[config.mk]
export PLATFORM = ihp-sg13g2
export DESIGN_NAME = pipe_skid_latch
export DESIGN_NICKNAME = d
export VERILOG_FILES = /design/src/rtl/pipe_skid_latch.sv
export SDC_FILE = /design/constraint.sdc
export NUM_CORES = 1
export LEC_CHECK = 0
export BUFFER_PORTS_ARGS = -buffer_cell sg13g2_buf_2
export CAP_MARGIN = 30
export CORE_MARGIN = 24
export CORE_UTILIZATION = 40
export DETAILED_ROUTE_END_ITERATION = 6
export HOLD_SLACK_MARGIN = 0.1
export PLACE_DENSITY = 0.68
export SYNTH_ARGS = -nofsm -noshare
export SYNTH_HDL_FRONTEND = slang
export SYNTH_SLANG_ARGS = --single-unit
[constraint.sdc]
create_clock -name CLK -period 3 [get_ports CLK]
set_clock_uncertainty 0.2 [all_clocks]
set_input_delay 0.3 -clock CLK [delete_from_list [all_inputs] [get_ports CLK]]
set_output_delay 0.3 -clock CLK [all_outputs]
set_load 0.005 [all_outputs]
[src/rtl/pipe_skid_latch.sv]
// Two-entry pipeline latch (main + skid register) with STALL/FLUSH command input
// and saturating stall/flush performance counters.
module pipe_skid_latch #(
  parameter int                 WIDTH     = 32,
  parameter int                 CNT_W     = 16,
  parameter logic [WIDTH-1:0]   RESET_VAL = '0
) (
  input  logic               CLK,
  input  logic               RST,
  input  logic [1:0]         state_i,
  input  logic               in_valid,
  input  logic [WIDTH-1:0]   in_data,
  output logic               in_ready,
  output logic               out_valid,
  output logic [WIDTH-1:0]   out_data,
  input  logic               out_ready,
  output logic [1:0]         occupancy,
  output logic [CNT_W-1:0]   stall_cnt,
  output logic [CNT_W-1:0]   flush_cnt,
  input  logic               cnt_clr
);

  typedef enum logic [1:0] {
    ST_EMPTY = 2'd0,
    ST_ONE   = 2'd1,
    ST_TWO   = 2'd2
  } occ_e;

  occ_e             r_state;
  occ_e             w_state_nxt;
  logic [WIDTH-1:0] r_m;
  logic [WIDTH-1:0] r_s;
  logic [CNT_W-1:0] r_stall_cnt;
  logic [CNT_W-1:0] r_flush_cnt;

  logic w_flush;
  logic w_stall;
  logic w_normal;
  logic w_in_fire;
  logic w_out_fire;
  logic w_occ_nz;
  logic w_ld_m_in;
  logic w_ld_m_s;
  logic w_ld_s;

  function automatic logic [CNT_W-1:0] sat_inc(input logic [CNT_W-1:0] v);
    return (&v) ? v : v + {{(CNT_W-1){1'b0}}, 1'b1};
  endfunction

  // Command 11 decodes as FLUSH because only the upper bit is inspected.
  assign w_flush    = state_i[1];
  assign w_stall    = (state_i == 2'b01);
  assign w_normal   = (state_i == 2'b00);
  assign w_occ_nz   = (r_state != ST_EMPTY);

  assign in_ready   = (r_state != ST_TWO) && !w_flush;
  assign out_valid  = w_occ_nz && w_normal;
  assign w_in_fire  = in_valid && in_ready;
  assign w_out_fire = out_valid && out_ready;

  assign out_data   = r_m;
  assign occupancy  = r_state;
  assign stall_cnt  = r_stall_cnt;
  assign flush_cnt  = r_flush_cnt;

  always_comb begin
    w_state_nxt = r_state;
    w_ld_m_in   = 1'b0;
    w_ld_m_s    = 1'b0;
    w_ld_s      = 1'b0;
    if (w_flush) begin
      w_state_nxt = ST_EMPTY;
    end else begin
      case (r_state)
        ST_EMPTY: begin
          if (w_in_fire) begin
            w_state_nxt = ST_ONE;
            w_ld_m_in   = 1'b1;
          end
        end
        ST_ONE: begin
          if (w_in_fire && w_out_fire) begin
            w_ld_m_in   = 1'b1;
          end else if (w_in_fire) begin
            w_state_nxt = ST_TWO;
            w_ld_s      = 1'b1;
          end else if (w_out_fire) begin
            w_state_nxt = ST_EMPTY;
          end
        end
        ST_TWO: begin
          if (w_out_fire) begin
            w_state_nxt = ST_ONE;
            w_ld_m_s    = 1'b1;
          end
        end
        default: w_state_nxt = ST_EMPTY;
      endcase
    end
  end

  always_ff @(posedge CLK or posedge RST) begin
    if (RST) begin
      r_state <= ST_EMPTY;
    end else begin
      r_state <= w_state_nxt;
    end
  end

  // Payload registers: head M feeds out_data directly, S only ever refills M.
  always_ff @(posedge CLK or posedge RST) begin
    if (RST) begin
      r_m <= RESET_VAL;
      r_s <= RESET_VAL;
    end else if (w_flush) begin
      r_m <= RESET_VAL;
      r_s <= RESET_VAL;
    end else begin
      if (w_ld_m_in) begin
        r_m <= in_data;
      end else if (w_ld_m_s) begin
        r_m <= r_s;
      end
      if (w_ld_s) begin
        r_s <= in_data;
      end
    end
  end

  always_ff @(posedge CLK or posedge RST) begin
    if (RST) begin
      r_stall_cnt <= '0;
      r_flush_cnt <= '0;
    end else if (cnt_clr) begin
      r_stall_cnt <= '0;
      r_flush_cnt <= '0;
    end else begin
      if (w_stall && w_occ_nz) begin
        r_stall_cnt <= sat_inc(r_stall_cnt);
      end
      if (w_flush && w_occ_nz) begin
        r_flush_cnt <= sat_inc(r_flush_cnt);
      end
    end
  end

endmodule

Word-level counts from Yosys, hierarchy flattened --
Index checks and enable logic that the tools add are counted. Widths: inputs -> output; s select.
Operators by class: multiplexer cells 28, multiply operators 0, shift operators 0, equality and inequality tests 10, reductions and logical operators 20, bitwise operators 0, $add $sub $neg 2, $lt $le $gt $ge 0, div/mod/pow operators 0
Operators with widths (count):
- $mux 32 | 5
- $mux 16 | 6
- $add 16x1->16 const B | 2
- $reduce_and 16->1 | 2
- $mux 2 | 6
- $mux 1 | 9
- $ne 3x3->1 const B | 3
- $reduce_bool 2->1 | 4
- $logic_and 1x1->1 | 7
- $ne 2x2->1 const B | 3
- $pmux 2 s3 | 1
- $eq 2x1->1 const B | 2
- $logic_not 2->1 | 2
- $ne 4x4->1 const B | 1
- $reduce_and 2->1 | 2
- $reduce_and 4->1 | 1
- $reduce_bool 3->1 | 1
- $eq 2x2->1 const B | 1
- $pmux 1 s2 | 1
- $logic_not 1->1 | 1
Storage, ports and cells: bits in writable memories 0, bits in latches 0, output and inout bits 68, memories 0, bits of input ports 39, register bits after elaboration 98, bits in read-only memories 0

Longest topological paths before layout --
Gate-level depths: netlist of run 1.
depth after elaboration 9, gate-level depth with buffers 8, depth with buffers taken out 5

Worst setup path after synthesis of run 1 --
Ideal clock, no wire load.
kind input-to-reg, start point in state_i[1], end point reg r_stall_cnt[12] (netlist: stall_cnt[12]), setup time 122 ps, arrival time 1176 ps, setup slack 1502 ps, cell stages on the path 6, cell sequence buf_2 nor4_2 and3_1 buf_8 and3_2 mux2_1
Between the ends: word-level cells in the longest chain between the ends 4
Ends and longest elaborated chain:
- start, declared | line 10 | input logic [1:0] state_i,
- $eq 2x1->1 | line 52 | assign w_stall = (state_i == 2'b01);
- $logic_and 1x1->1 | line 138 | if (w_stall && w_occ_nz) begin
- $reduce_bool 2->1 (no source line)
- $reduce_and 2->1 (no source line)
- end signal, assigned | line 139 | r_stall_cnt <= sat_inc(r_stall_cnt);
- end, declared | line 33 | logic [CNT_W-1:0] r_stall_cnt;
Every way passes these cells. A chain may end at the register's enable or synchronous reset.

Worst setup path after layout of run 1 --
start point in in_valid, end point reg r_s[24]
Between the ends: word-level cells in the longest chain between the ends 6, elaborated cells on any way between the ends 7
Ends and longest elaborated chain:
- start, declared | line 11 | input logic in_valid,
- $logic_and 1x1->1 (*) | line 58 | assign w_in_fire = in_valid && in_ready;
- $mux 1 or $logic_and 1x1->1 (tied branches) | line 84, 82
- $mux 1 (*) | line 82 | if (w_in_fire && w_out_fire) begin
- $mux 1 (*) | line 74 | case (r_state)
- $mux 1 (*) | line 71 | if (w_flush) begin
- $reduce_bool 2->1 (no source line) (*)
- end signal, assigned | line 125 | r_s <= in_data;
- end, declared | line 32 | logic [WIDTH-1:0] r_s;
Mark *: on every way between the ends. The rest lies on a longest branch, timed or not.

==> results.json, run 1 <==
{
  "postCtsSetupBuffers": 0,
  "whs_path_depth": 2,
  "synth.area.mux_share": 0.06966,
  "die_w_um": 196.8,
  "layout_setup_ws_ns": 0.7776,
  "p_leak_nw": 701.5,
  "synth_comb_area_leader": "simple AND/OR/NAND/NOR gates",
  "cts_hold_buf": 41,
  "clock-root-buffer": "buf_8",
  "hpwl_mm": 14.68,
  "drt_iter0_drc": 220,
  "place_congestion": 0.5199,
  "metal2_usage": 0.1707,
  "synthFlopType": "dfrbpq_1",
  "utilization": 0.5339,
  "wl_mm": 19.11,
  "htreeDepth": 4,
  "worstPathCellList": "dlygate4sd3_1 -> buf_2 -> nor2b_2 -> nor2b_1 -> and2_1 -> buf_1 -> buf_1 -> nand2_1 -> a21oi_1 -> dlygate4sd3_1",
  "area_growth_pct": 28.44,
  "synthXorXnorAreaFrac": 0.01475,
  "synth.avg_cell_area_um2": 18.26,
  "ctsResizeCount": 0,
  "required_ns": 2.98,
  "antenna_left": 0,
  "fin_crit_sh": 0.7408,
  "syn_area_um2": 8856,
  "hold_viol": 0,
  "rsz0062_at_grt": "no",
  "cts_tree": "built",
  "grt_use_total": 0.06578,
  "synth-seq-cells": 98,
  "detail_route.wl_per_cell_um": 28.06,
  "clockBufferDepth": 2,
  "outcome": "finished with violations",
  "syn_inst": 485,
  "crit_path_end_kind": "flop",
  "hp-class": "flop to flop",
  "critPathLaunchType": "input pin",
  "ff_latch_area_um2": 4801,
  "drive_above_1_share": 0.1924,
  "n_antenna_cell": 0,
  "die_y_um": 196.8,
  "max_stage_delay_ns": 0.38,
  "maxCapViolCount": 0,
  "synth-compound-area-share": 0.1147,
  "slowest_stage": "dlygate4sd3_1",
  "use_metal3": 0.09947,
  "slew_headroom": 0.8771,
  "overflow": 0,
  "multi_input_area_um2": 3700,
  "cts.clk_slew.worst_paths_ns": 0.03,
  "vias": 4128,
  "tns_ns": 0,
  "tap_cells": 0,
  "ys_warn_count": 1,
  "grt_pass1_vias": 4273,
  "ir_worst_vdd_mv": 11.58,
  "top_usage_layer": "Metal2",
  "timing.rr.start": "occupancy[1]",
  "grt_pass1_wl_mm": 29.42,
  "synth_nets": 524,
  "cp_max_fo": 8,
  "critPathKind": "input pin to flop",
  "fill_cells": 1149,
  "io_pins": 107,
  "firstDrtPassIters": 4,
  "viasPerCell": 6.062,
  "synthTopCellsByArea": "dfrbpq_1 (54%), mux2_1 (7.0%), nand2_1 (6.1%), and3_1 (6.0%), a21o_1 (5.0%)",
  "path_delay_family": "buffers and inverters",
  "cts_buffers": 17,
  "p_per_area_nw_per_um2": 285.2,
  "holdWs_ns": 0.09723,
  "crit_path_start": "in_valid",
  "path_depth": 10,
  "period_minus_slack_ns": 2.222,
  "tightestPinTransition_ns": 0.3083,
  "violations": "fanout limit",
  "yosys.area.top_type_share": 0.5421,
  "final_nets": 708,
  "use_metal4": 0.0009110,
  "initial_core_util": 0.4157,
  "worst_r2r_path_depth": 8,
  "setup-violations-final": 0,
  "num_rows": 38,
  "synth_area_leader_cell": "dfrbpq_1",
  "clk_latency_ns": 0.30,
  "port_buffers": 106,
  "ys_types": 34,
  "grt_max_degree": 17,
  "arrival_ns": 2.20,
  "drv_fanout": 1,
  "antenna_found_initial": 0,
  "cp_num_buf_inv": 5,
  "synth-simple-area-share": 0.2186,
  "clock_sinks": 98,
  "min_from": "r_s[11]",
  "core_um2": 21300,
  "report.final.slew_viol_count": 0,
  "drc_errors": 0,
  "pre_cts_ws_ns": 1.137,
  "fmax_mhz": 450.0,
  "dieArea_um2": 38730,
  "ys_seq_area_frac": 0.5421
}
## metal layers
metal | wire, um | share of wire | vias to the layer above
Metal1 | - | - | 2149
Metal2 | 10680 | 0.56 | 1910
Metal3 | 8071 | 0.42 | 69
Metal4 | 356 | 0.019 | 0
Metal5 | 0 | 0 | -
## cells in the mapped netlist, types with 9 or more instances
| cell | count |
|---|---|
| a21o_1 | 35 |
| and2_1 | 9 |
| dfrbpq_1 | 98 |
| mux2_1 | 34 |
| a21oi_1 | 49 |
| nor2_1 | 24 |
| nand2_1 | 74 |
| nor3_1 | 12 |
| and3_1 | 42 |
| nand4_1 | 10 |
| buf_1 | 19 |
| inv_1 | 10 |
## registers in the layout (all words and copies together) (netlist names)
name / cells
out_data: 32
r_s: 32
occupancy: 2
flush_cnt: 16
stall_cnt: 16
## area by class of cell
type	count	share of cell area
clock buffer	17	0.06588
clock inverter	14	0.006700
inverter	10	0.004785
multi-input combinational	345	0.3253
sequential	98	0.4221
timing repair buffer	197	0.1753
## power breakdown
group	switching [mW]	total (mW)	internal [mW]
clock network	0.405	1.22	0.812
logic	0.102	0.203	0.101
registers	0.0135	1.82	1.81
total	0.520	3.24	2.72
## cell families after synthesis
family | count (synthesis)
DFF | 98
AOI/OAI and AO/OA | 96
and+or+nand+nor | 206
muxes | 34
buffers and inverters | 42
xor gates and xnor gates | 9
## final timing paths
path                          endpoint  slack (ns)
setup / recovery               r_s[24]        0.78
hold reg to reg                r_s[11]         0.1
hold / removal                 r_s[11]         0.1
setup reg to reg               r_s[24]        1.04
max in group asynchronous  out_data[9]        1.66
min in group asynchronous      r_s[21]        0.17
## layout by cell type, fill, tap and decap left out, types with 8 or more instances in the layout
cell	instances
buf_2	106
a21o_1	35
mux2_1	34
buf_1	50
nand4_1	10
and3_1	42
inv_1	24
nand2_1	74
and2_1	9
buf_16	16
dfrbpq_1	98
a21oi_1	49
nor3_1	12
nor2_1	24
o21ai_1	8
dlygate4sd3_1	41
## stage by stage
stage / cells / power [mW] / cell area [um^2]
floorplan: 485 / 1.943 / 8856
global placement: 609 / 2.009 / 9879
detailed placement: 609 / 2.015 / 9879
CTS: 681 / 3.264 / 11370
global route: 681 / 3.333 / 11370
finish: 681 / 3.244 / 11370
## worst min-delay path, cell delays in order, from the launching register on
cell and delay [ns]:
dfrbpq_1 0.17, nand2_1 0.03, a21oi_1 0.05
Note: power is estimated with default switching activity, not from simulation.
==> inputs of run 2 (changes only) <==
==> constraint.sdc (replaced) <==
create_clock -name CLK -period 2.2 [get_ports CLK]
set_clock_uncertainty 0.2 [all_clocks]
set_input_delay 0.22 -clock CLK [delete_from_list [all_inputs] [get_ports CLK]]
set_output_delay 0.22 -clock CLK [all_outputs]
set_load 0.005 [all_outputs]
==> run 2 against run 1 <==
Highest routed layer is now Metal5; sequential power increased by 37%; final area rose by 0.48%; first-iteration DRC count is 62% higher; core utilization up 0.26 points; the flow still finishes with violations (fanout limit); combinational power up 39%; critical path depth decreased by 1; wire length rose by 0.40%; count of clock-buffer cells in the layout did not move; worst hold slack improved by 0.0028 ns; critical endpoint unchanged; worst setup slack got worse by 0.58 ns.
==> results.json, run 2 (synthesis results as in run 1) <==
{
  "num_rows": 38,
  "cp_max_fo": 8,
  "clockPowerShare": 0.374,
  "period_minus_slack_ns": 2.007,
  "hold_viol": 0,
  "p_switching_uw": 707.7,
  "slowest_stage": "dlygate4sd3_1",
  "vias": 4283,
  "grt_pass1_wl_mm": 29.60,
  "overflow": 0,
  "detail_route.wl_per_cell_um": 27.93,
  "fmax_mhz": 498.3,
  "hpwl_mm": 14.83,
  "worstPathCellList": "dlygate4sd3_1 -> buf_2 -> nor2b_2 -> nor2b_1 -> nand2_1 -> buf_1 -> nand2_1 -> a21oi_1 -> dlygate4sd3_1",
  "arrival_ns": 1.99,
  "p_per_area_nw_per_um2": 387.3,
  "firstDrtPassIters": 4,
  "fin_crit_sh": 0.9121,
  "drive_above_1_share": 0.1921,
  "placed_cells_incl_taps": 614,
  "report.final.slew_viol_count": 0,
  "grt_use_total": 0.06665,
  "io_pins": 107,
  "clockBufferDepth": 2,
  "power_frac_seq": 0.562,
  "initial_core_util": 0.4157,
  "maxCapViolCount": 0,
  "min_from": "r_s[3]",
  "p_leak_nw": 698.1,
  "rsz0062_at_grt": "no",
  "htreeDepth": 4,
  "grt_max_degree": 17,
  "final_common_cell": "buf_2",
  "die_w_um": 196.8,
  "place_congestion": 0.5217,
  "setup-violations-final": 0,
  "antenna_left": 0,
  "comb_power_share": 0.064,
  "cts.clk_slew.worst_paths_ns": 0.03,
  "critPathLaunchType": "input pin",
  "drv_fanout": 1,
  "n_antenna_cell": 0,
  "whs_path_depth": 2,
  "clock-root-buffer": "buf_8",
  "dieArea_um2": 38730,
  "swShare": 0.1599,
  "wl_mm": 19.19,
  "violations": "fanout limit",
  "tap_cells": 0,
  "antenna_found_initial": 0,
  "area_growth_pct": 29.05,
  "slew_headroom": 0.8618,
  "r2r_slack_ns": 0.38,
  "tightestPinTransition_ns": 0.3465,
  "hp-class": "flop to flop",
  "postCtsSetupBuffers": 0,
  "fin_cells": 687,
  "cts_buffers": 17,
  "port_buffers": 106,
  "max_stage_delay_ns": 0.39,
  "critPathKind": "input pin to flop",
  "grt_pass1_vias": 4365,
  "clk_latency_ns": 0.30,
  "p_int_mw": 3.717,
  "ir_worst_vdd_mv": 3.513,
  "cts_tree": "built",
  "viasPerCell": 6.234,
  "tns_ns": 0,
  "final_nets": 714,
  "hold_path_end": "r_s[3]",
  "crit_path_end_kind": "flop",
  "drc_errors": 0,
  "timing.rr.start": "occupancy[1]",
  "worst_r2r_path_depth": 7,
  "required_ns": 2.19,
  "r2r_end": "r_s[24]",
  "clock_sinks": 98,
  "path_delay_family": "buffers and inverters",
  "core_um2": 21300,
  "cp_num_buf_inv": 4,
  "drt_iter0_drc": 357,
  "final_cell_mix": "buf_2 (106), dfrbpq_1 (98), nand2_1 (74)",
  "ctsResizeCount": 0,
  "die_y_um": 196.8,
  "outcome": "finished with violations"
}
-- run 2: final cells by class --
type / instances / area (um^2)
clock buffer: 17 / 749.3
clock inverter: 14 / 76.20
fill: 1151 / 9876
inverter: 10 / 56.25
multi-input combinational: 345 / 3700
sequential: 98 / 4801
timing repair buffer: 203 / 2047
-- run 2: timing repair --
action / CTS / global route
hold endpoints to repair: 84 / 0
hold buffers: 42 / 0
setup endpoints to repair: 0 / 0
-- run 2: metal layers --
metal,vias up,global-route usage,wire [um]
Metal1,2166,-,-
Metal2,2006,0.1733,10380
Metal3,109,0.09938,8062
Metal4,2,0.002391,739
Metal5,-,0,4
-- run 2: how the worst max path moves through the flow --
| stage | start | to | slack [ns] | depth (start not counted) |
|---|---|---|---|---|
| floorplan | RST | flush_cnt[0] | 0.72 | 1 |
| global placement | out_ready | out_data[20] | 0.53 | 6 |
| detailed placement | out_ready | out_data[16] | 0.50 | 6 |
| CTS | in_valid | r_s[27] | 0.20 | 9 |
| global route | in_valid | r_s[24] | 0.11 | 9 |
| finish | in_valid | r_s[24] | 0.19 | 9 |
-- run 2: per-stage QoR --
stage | power, mW | worst slack [ns] | hold WS [ns] | util | cell area [um^2]
2_1_floorplan | 2.644 | 0.7156 | 0.07768 | - | 8858
3_3_place_gp | 2.744 | 0.5338 | 0.08562 | 0.4655 | 9918
3_5_place_dp | 2.749 | 0.5018 | 0.09054 | 0.4655 | 9918
4_1_cts | 4.462 | 0.2045 | 0.1024 | 0.5365 | 11430
5_1_grt | 4.557 | 0.1064 | 0.1142 | 0.5365 | 11430
6_report | 4.426 | 0.1933 | 0.1000 | 0.5365 | 11430
-- run 2: tightest hold or removal path, cell delays in order (launching register included) --
cell and delay, ns:
dfrbpq_1 0.18, nand2_1 0.04, a21oi_1 0.05
-- run 2: power by group through the flow --
stage	Clock, mW	Combinational (mW)	Sequential (mW)
after floorplan	0	0.138	2.51
after global placement	0	0.235	2.51
after detailed placement	0	0.239	2.51
after CTS	1.69	0.284	2.49
after global routing	1.76	0.310	2.49
final	1.66	0.282	2.49
==> inputs of run 3 (changes only) <==
--- a/config.mk
+++ b/config.mk
@@ -7,9 +7,11 @@
 export LEC_CHECK = 0
 export BUFFER_PORTS_ARGS = -buffer_cell sg13g2_buf_2
 export CAP_MARGIN = 30
+export CORE_ASPECT_RATIO = 1.5
 export CORE_MARGIN = 24
 export CORE_UTILIZATION = 40
 export DETAILED_ROUTE_END_ITERATION = 6
+export GPL_ROUTABILITY_DRIVEN = 0
 export HOLD_SLACK_MARGIN = 0.1
 export PLACE_DENSITY = 0.68
 export SYNTH_ARGS = -nofsm -noshare
==> run 3 against run 2 <==
The flow still finishes with violations (fanout limit); combinational power hardly changed; largest power group unchanged; cell count is 0.44% higher; count of clock-buffer cells in the layout unchanged; core utilization is 0.29 points lower; global-route usage rose by 0.38 points; final area rose by 0.71%; maximum frequency is 3.2% lower; critical path depth is the same; power is 0.21% higher; register-to-register slack lost 0.07 ns.
==> results.json, run 3 (synthesis results as in run 1) <==
{
  "ctsResizeCount": 0,
  "hold_viol": 0,
  "swShare": 0.1616,
  "num_rows": 47,
  "cts_buffers": 17,
  "die_y_um": 230.2,
  "area_growth_pct": 29.97,
  "initial_core_util": 0.4105,
  "io_pins": 107,
  "r2r_slack_ns": 0.31,
  "final_common_cell": "buf_2",
  "detail_route.wl_per_cell_um": 28.74,
  "report.final.slew_viol_count": 0,
  "clockPowerShare": 0.375,
  "final_cell_mix": "buf_2 (109), dfrbpq_1 (98), nand2_1 (74)",
  "clock-root-buffer": "buf_8",
  "final_nets": 717,
  "utilization": 0.5335,
  "port_buffers": 106,
  "arrival_ns": 2.05,
  "hp-class": "flop to flop",
  "required_ns": 2.18,
  "hold_path_end": "r_s[26]",
  "p_leak_nw": 708.8,
  "clk_latency_ns": 0.30,
  "fmax_mhz": 482.1,
  "die_w_um": 169.5,
  "power_frac_seq": 0.561,
  "wl_mm": 19.83,
  "slew_headroom": 0.8587,
  "tap_cells": 0,
  "setup-violations-final": 0,
  "dieArea_um2": 39020,
  "vias": 4199,
  "cts.clk_slew.worst_paths_ns": 0.03,
  "worst_r2r_path_depth": 7,
  "drt_iter0_drc": 176,
  "p_per_area_nw_per_um2": 385.3,
  "clock_sinks": 98,
  "antenna_found_initial": 0,
  "ir_worst_vdd_mv": 11.94,
  "clockBufferDepth": 2,
  "critPathLaunchType": "input pin",
  "cts_tree": "built",
  "firstDrtPassIters": 4,
  "crit_path_end_kind": "flop",
  "tightestPinTransition_ns": 0.3543,
  "period_minus_slack_ns": 2.074,
  "rsz0062_at_grt": "no",
  "hpwl_mm": 15.24,
  "cp_max_fo": 8,
  "grt_pass1_vias": 4356,
  "critPathKind": "input pin to flop",
  "timing.rr.start": "occupancy[1]",
  "htreeDepth": 4,
  "grt_use_total": 0.07043,
  "postCtsSetupBuffers": 0,
  "n_antenna_cell": 0,
  "drc_errors": 0,
  "grt_pass1_wl_mm": 30.47,
  "drive_above_1_share": 0.1957,
  "min_from": "r_s[26]",
  "r2r_end": "r_s[19]",
  "comb_power_share": 0.064,
  "p_switching_uw": 716.8,
  "p_int_mw": 3.718,
  "tns_ns": 0,
  "grt_max_degree": 17,
  "core_um2": 21580,
  "outcome": "finished with violations",
  "overflow": 0,
  "drv_fanout": 1,
  "fin_crit_sh": 0.9428,
  "whs_path_depth": 2,
  "violations": "fanout limit",
  "viasPerCell": 6.086,
  "antenna_left": 0,
  "maxCapViolCount": 0
}
## run 3: cell types whose count changed in the layout (fill, tap and decap cells not counted), sizes merged
cell and change:
buf -3, dlygate4sd3 +6
## run 3: worst max-delay path by stage
stage | start | depth (start not counted) | endpoint | slack [ns]
4_1_cts | in_valid | 9 | r_s[14] | 0.17
5_1_grt | in_valid | 9 | r_s[10] | 0.03
3_3_place_gp | state_i[0] | 6 | stall_cnt[12] | 0.48
6_report | in_valid | 9 | r_s[19] | 0.13
2_1_floorplan | RST | 1 | flush_cnt[0] | 0.72
3_5_place_dp | out_ready | 7 | out_data[0] | 0.44
## run 3: power by group through the flow
stage          registers [mW]  clock network (mW)  logic [mW]
6_report                 2.49                1.66       0.283
5_1_grt                  2.49                1.76       0.311
4_1_cts                  2.49                1.69       0.286
3_5_place_dp             2.51                   0       0.240
3_3_place_gp             2.51                   0       0.235
2_1_floorplan            2.51                   0       0.138
## run 3: area by class of cell
type	instances	area (um^2)
inverter	10	56.25
clock buffer	17	749.3
multi-input combinational	345	3700
sequential	98	4801
clock inverter	14	76.20
fill	1181	10060
timing repair buffer	206	2128
## run 3: per-stage QoR
step | hold WS (ns) | power [mW] | instances | cell area (um^2) | setup WS, ns
4_1_cts | 0.1000 | 4.463 | 690 | 11510 | 0.1710
3_5_place_dp | 0.09074 | 2.750 | 611 | 9901 | 0.4430
5_1_grt | 0.1107 | 4.563 | 690 | 11510 | 0.02686
2_1_floorplan | 0.07768 | 2.644 | 485 | 8858 | 0.7156
3_3_place_gp | 0.08612 | 2.745 | 611 | 9901 | 0.4825
6_report | 0.09468 | 4.435 | 690 | 11510 | 0.1259
## run 3: per-layer routing
| metal | vias to the layer above | wire, um | track usage | part of all wire |
|---|---|---|---|---|
| Metal1 | 2169 | - | - | - |
| Metal2 | 1934 | 10880 | 0.1872 | 0.55 |
| Metal3 | 94 | 8475 | 0.1042 | 0.43 |
| Metal4 | 2 | 475 | 0 | 0.024 |
| Metal5 | - | 2 | 0 | 0.00010 |
## run 3: worst max-delay path, cell delays in order
cell           delay [ns]
dlygate4sd3_1        0.36
buf_2                0.09
nor2b_2              0.15
nor2b_1              0.19
and2_1               0.26
buf_1                0.23
nand2_1              0.10
a21oi_1              0.08
dlygate4sd3_1        0.38
## run 3: repair_timing
action	in CTS	in global routing
hold buffers	48	0
hold endpoints to repair	83	0
setup endpoints to repair	0	0
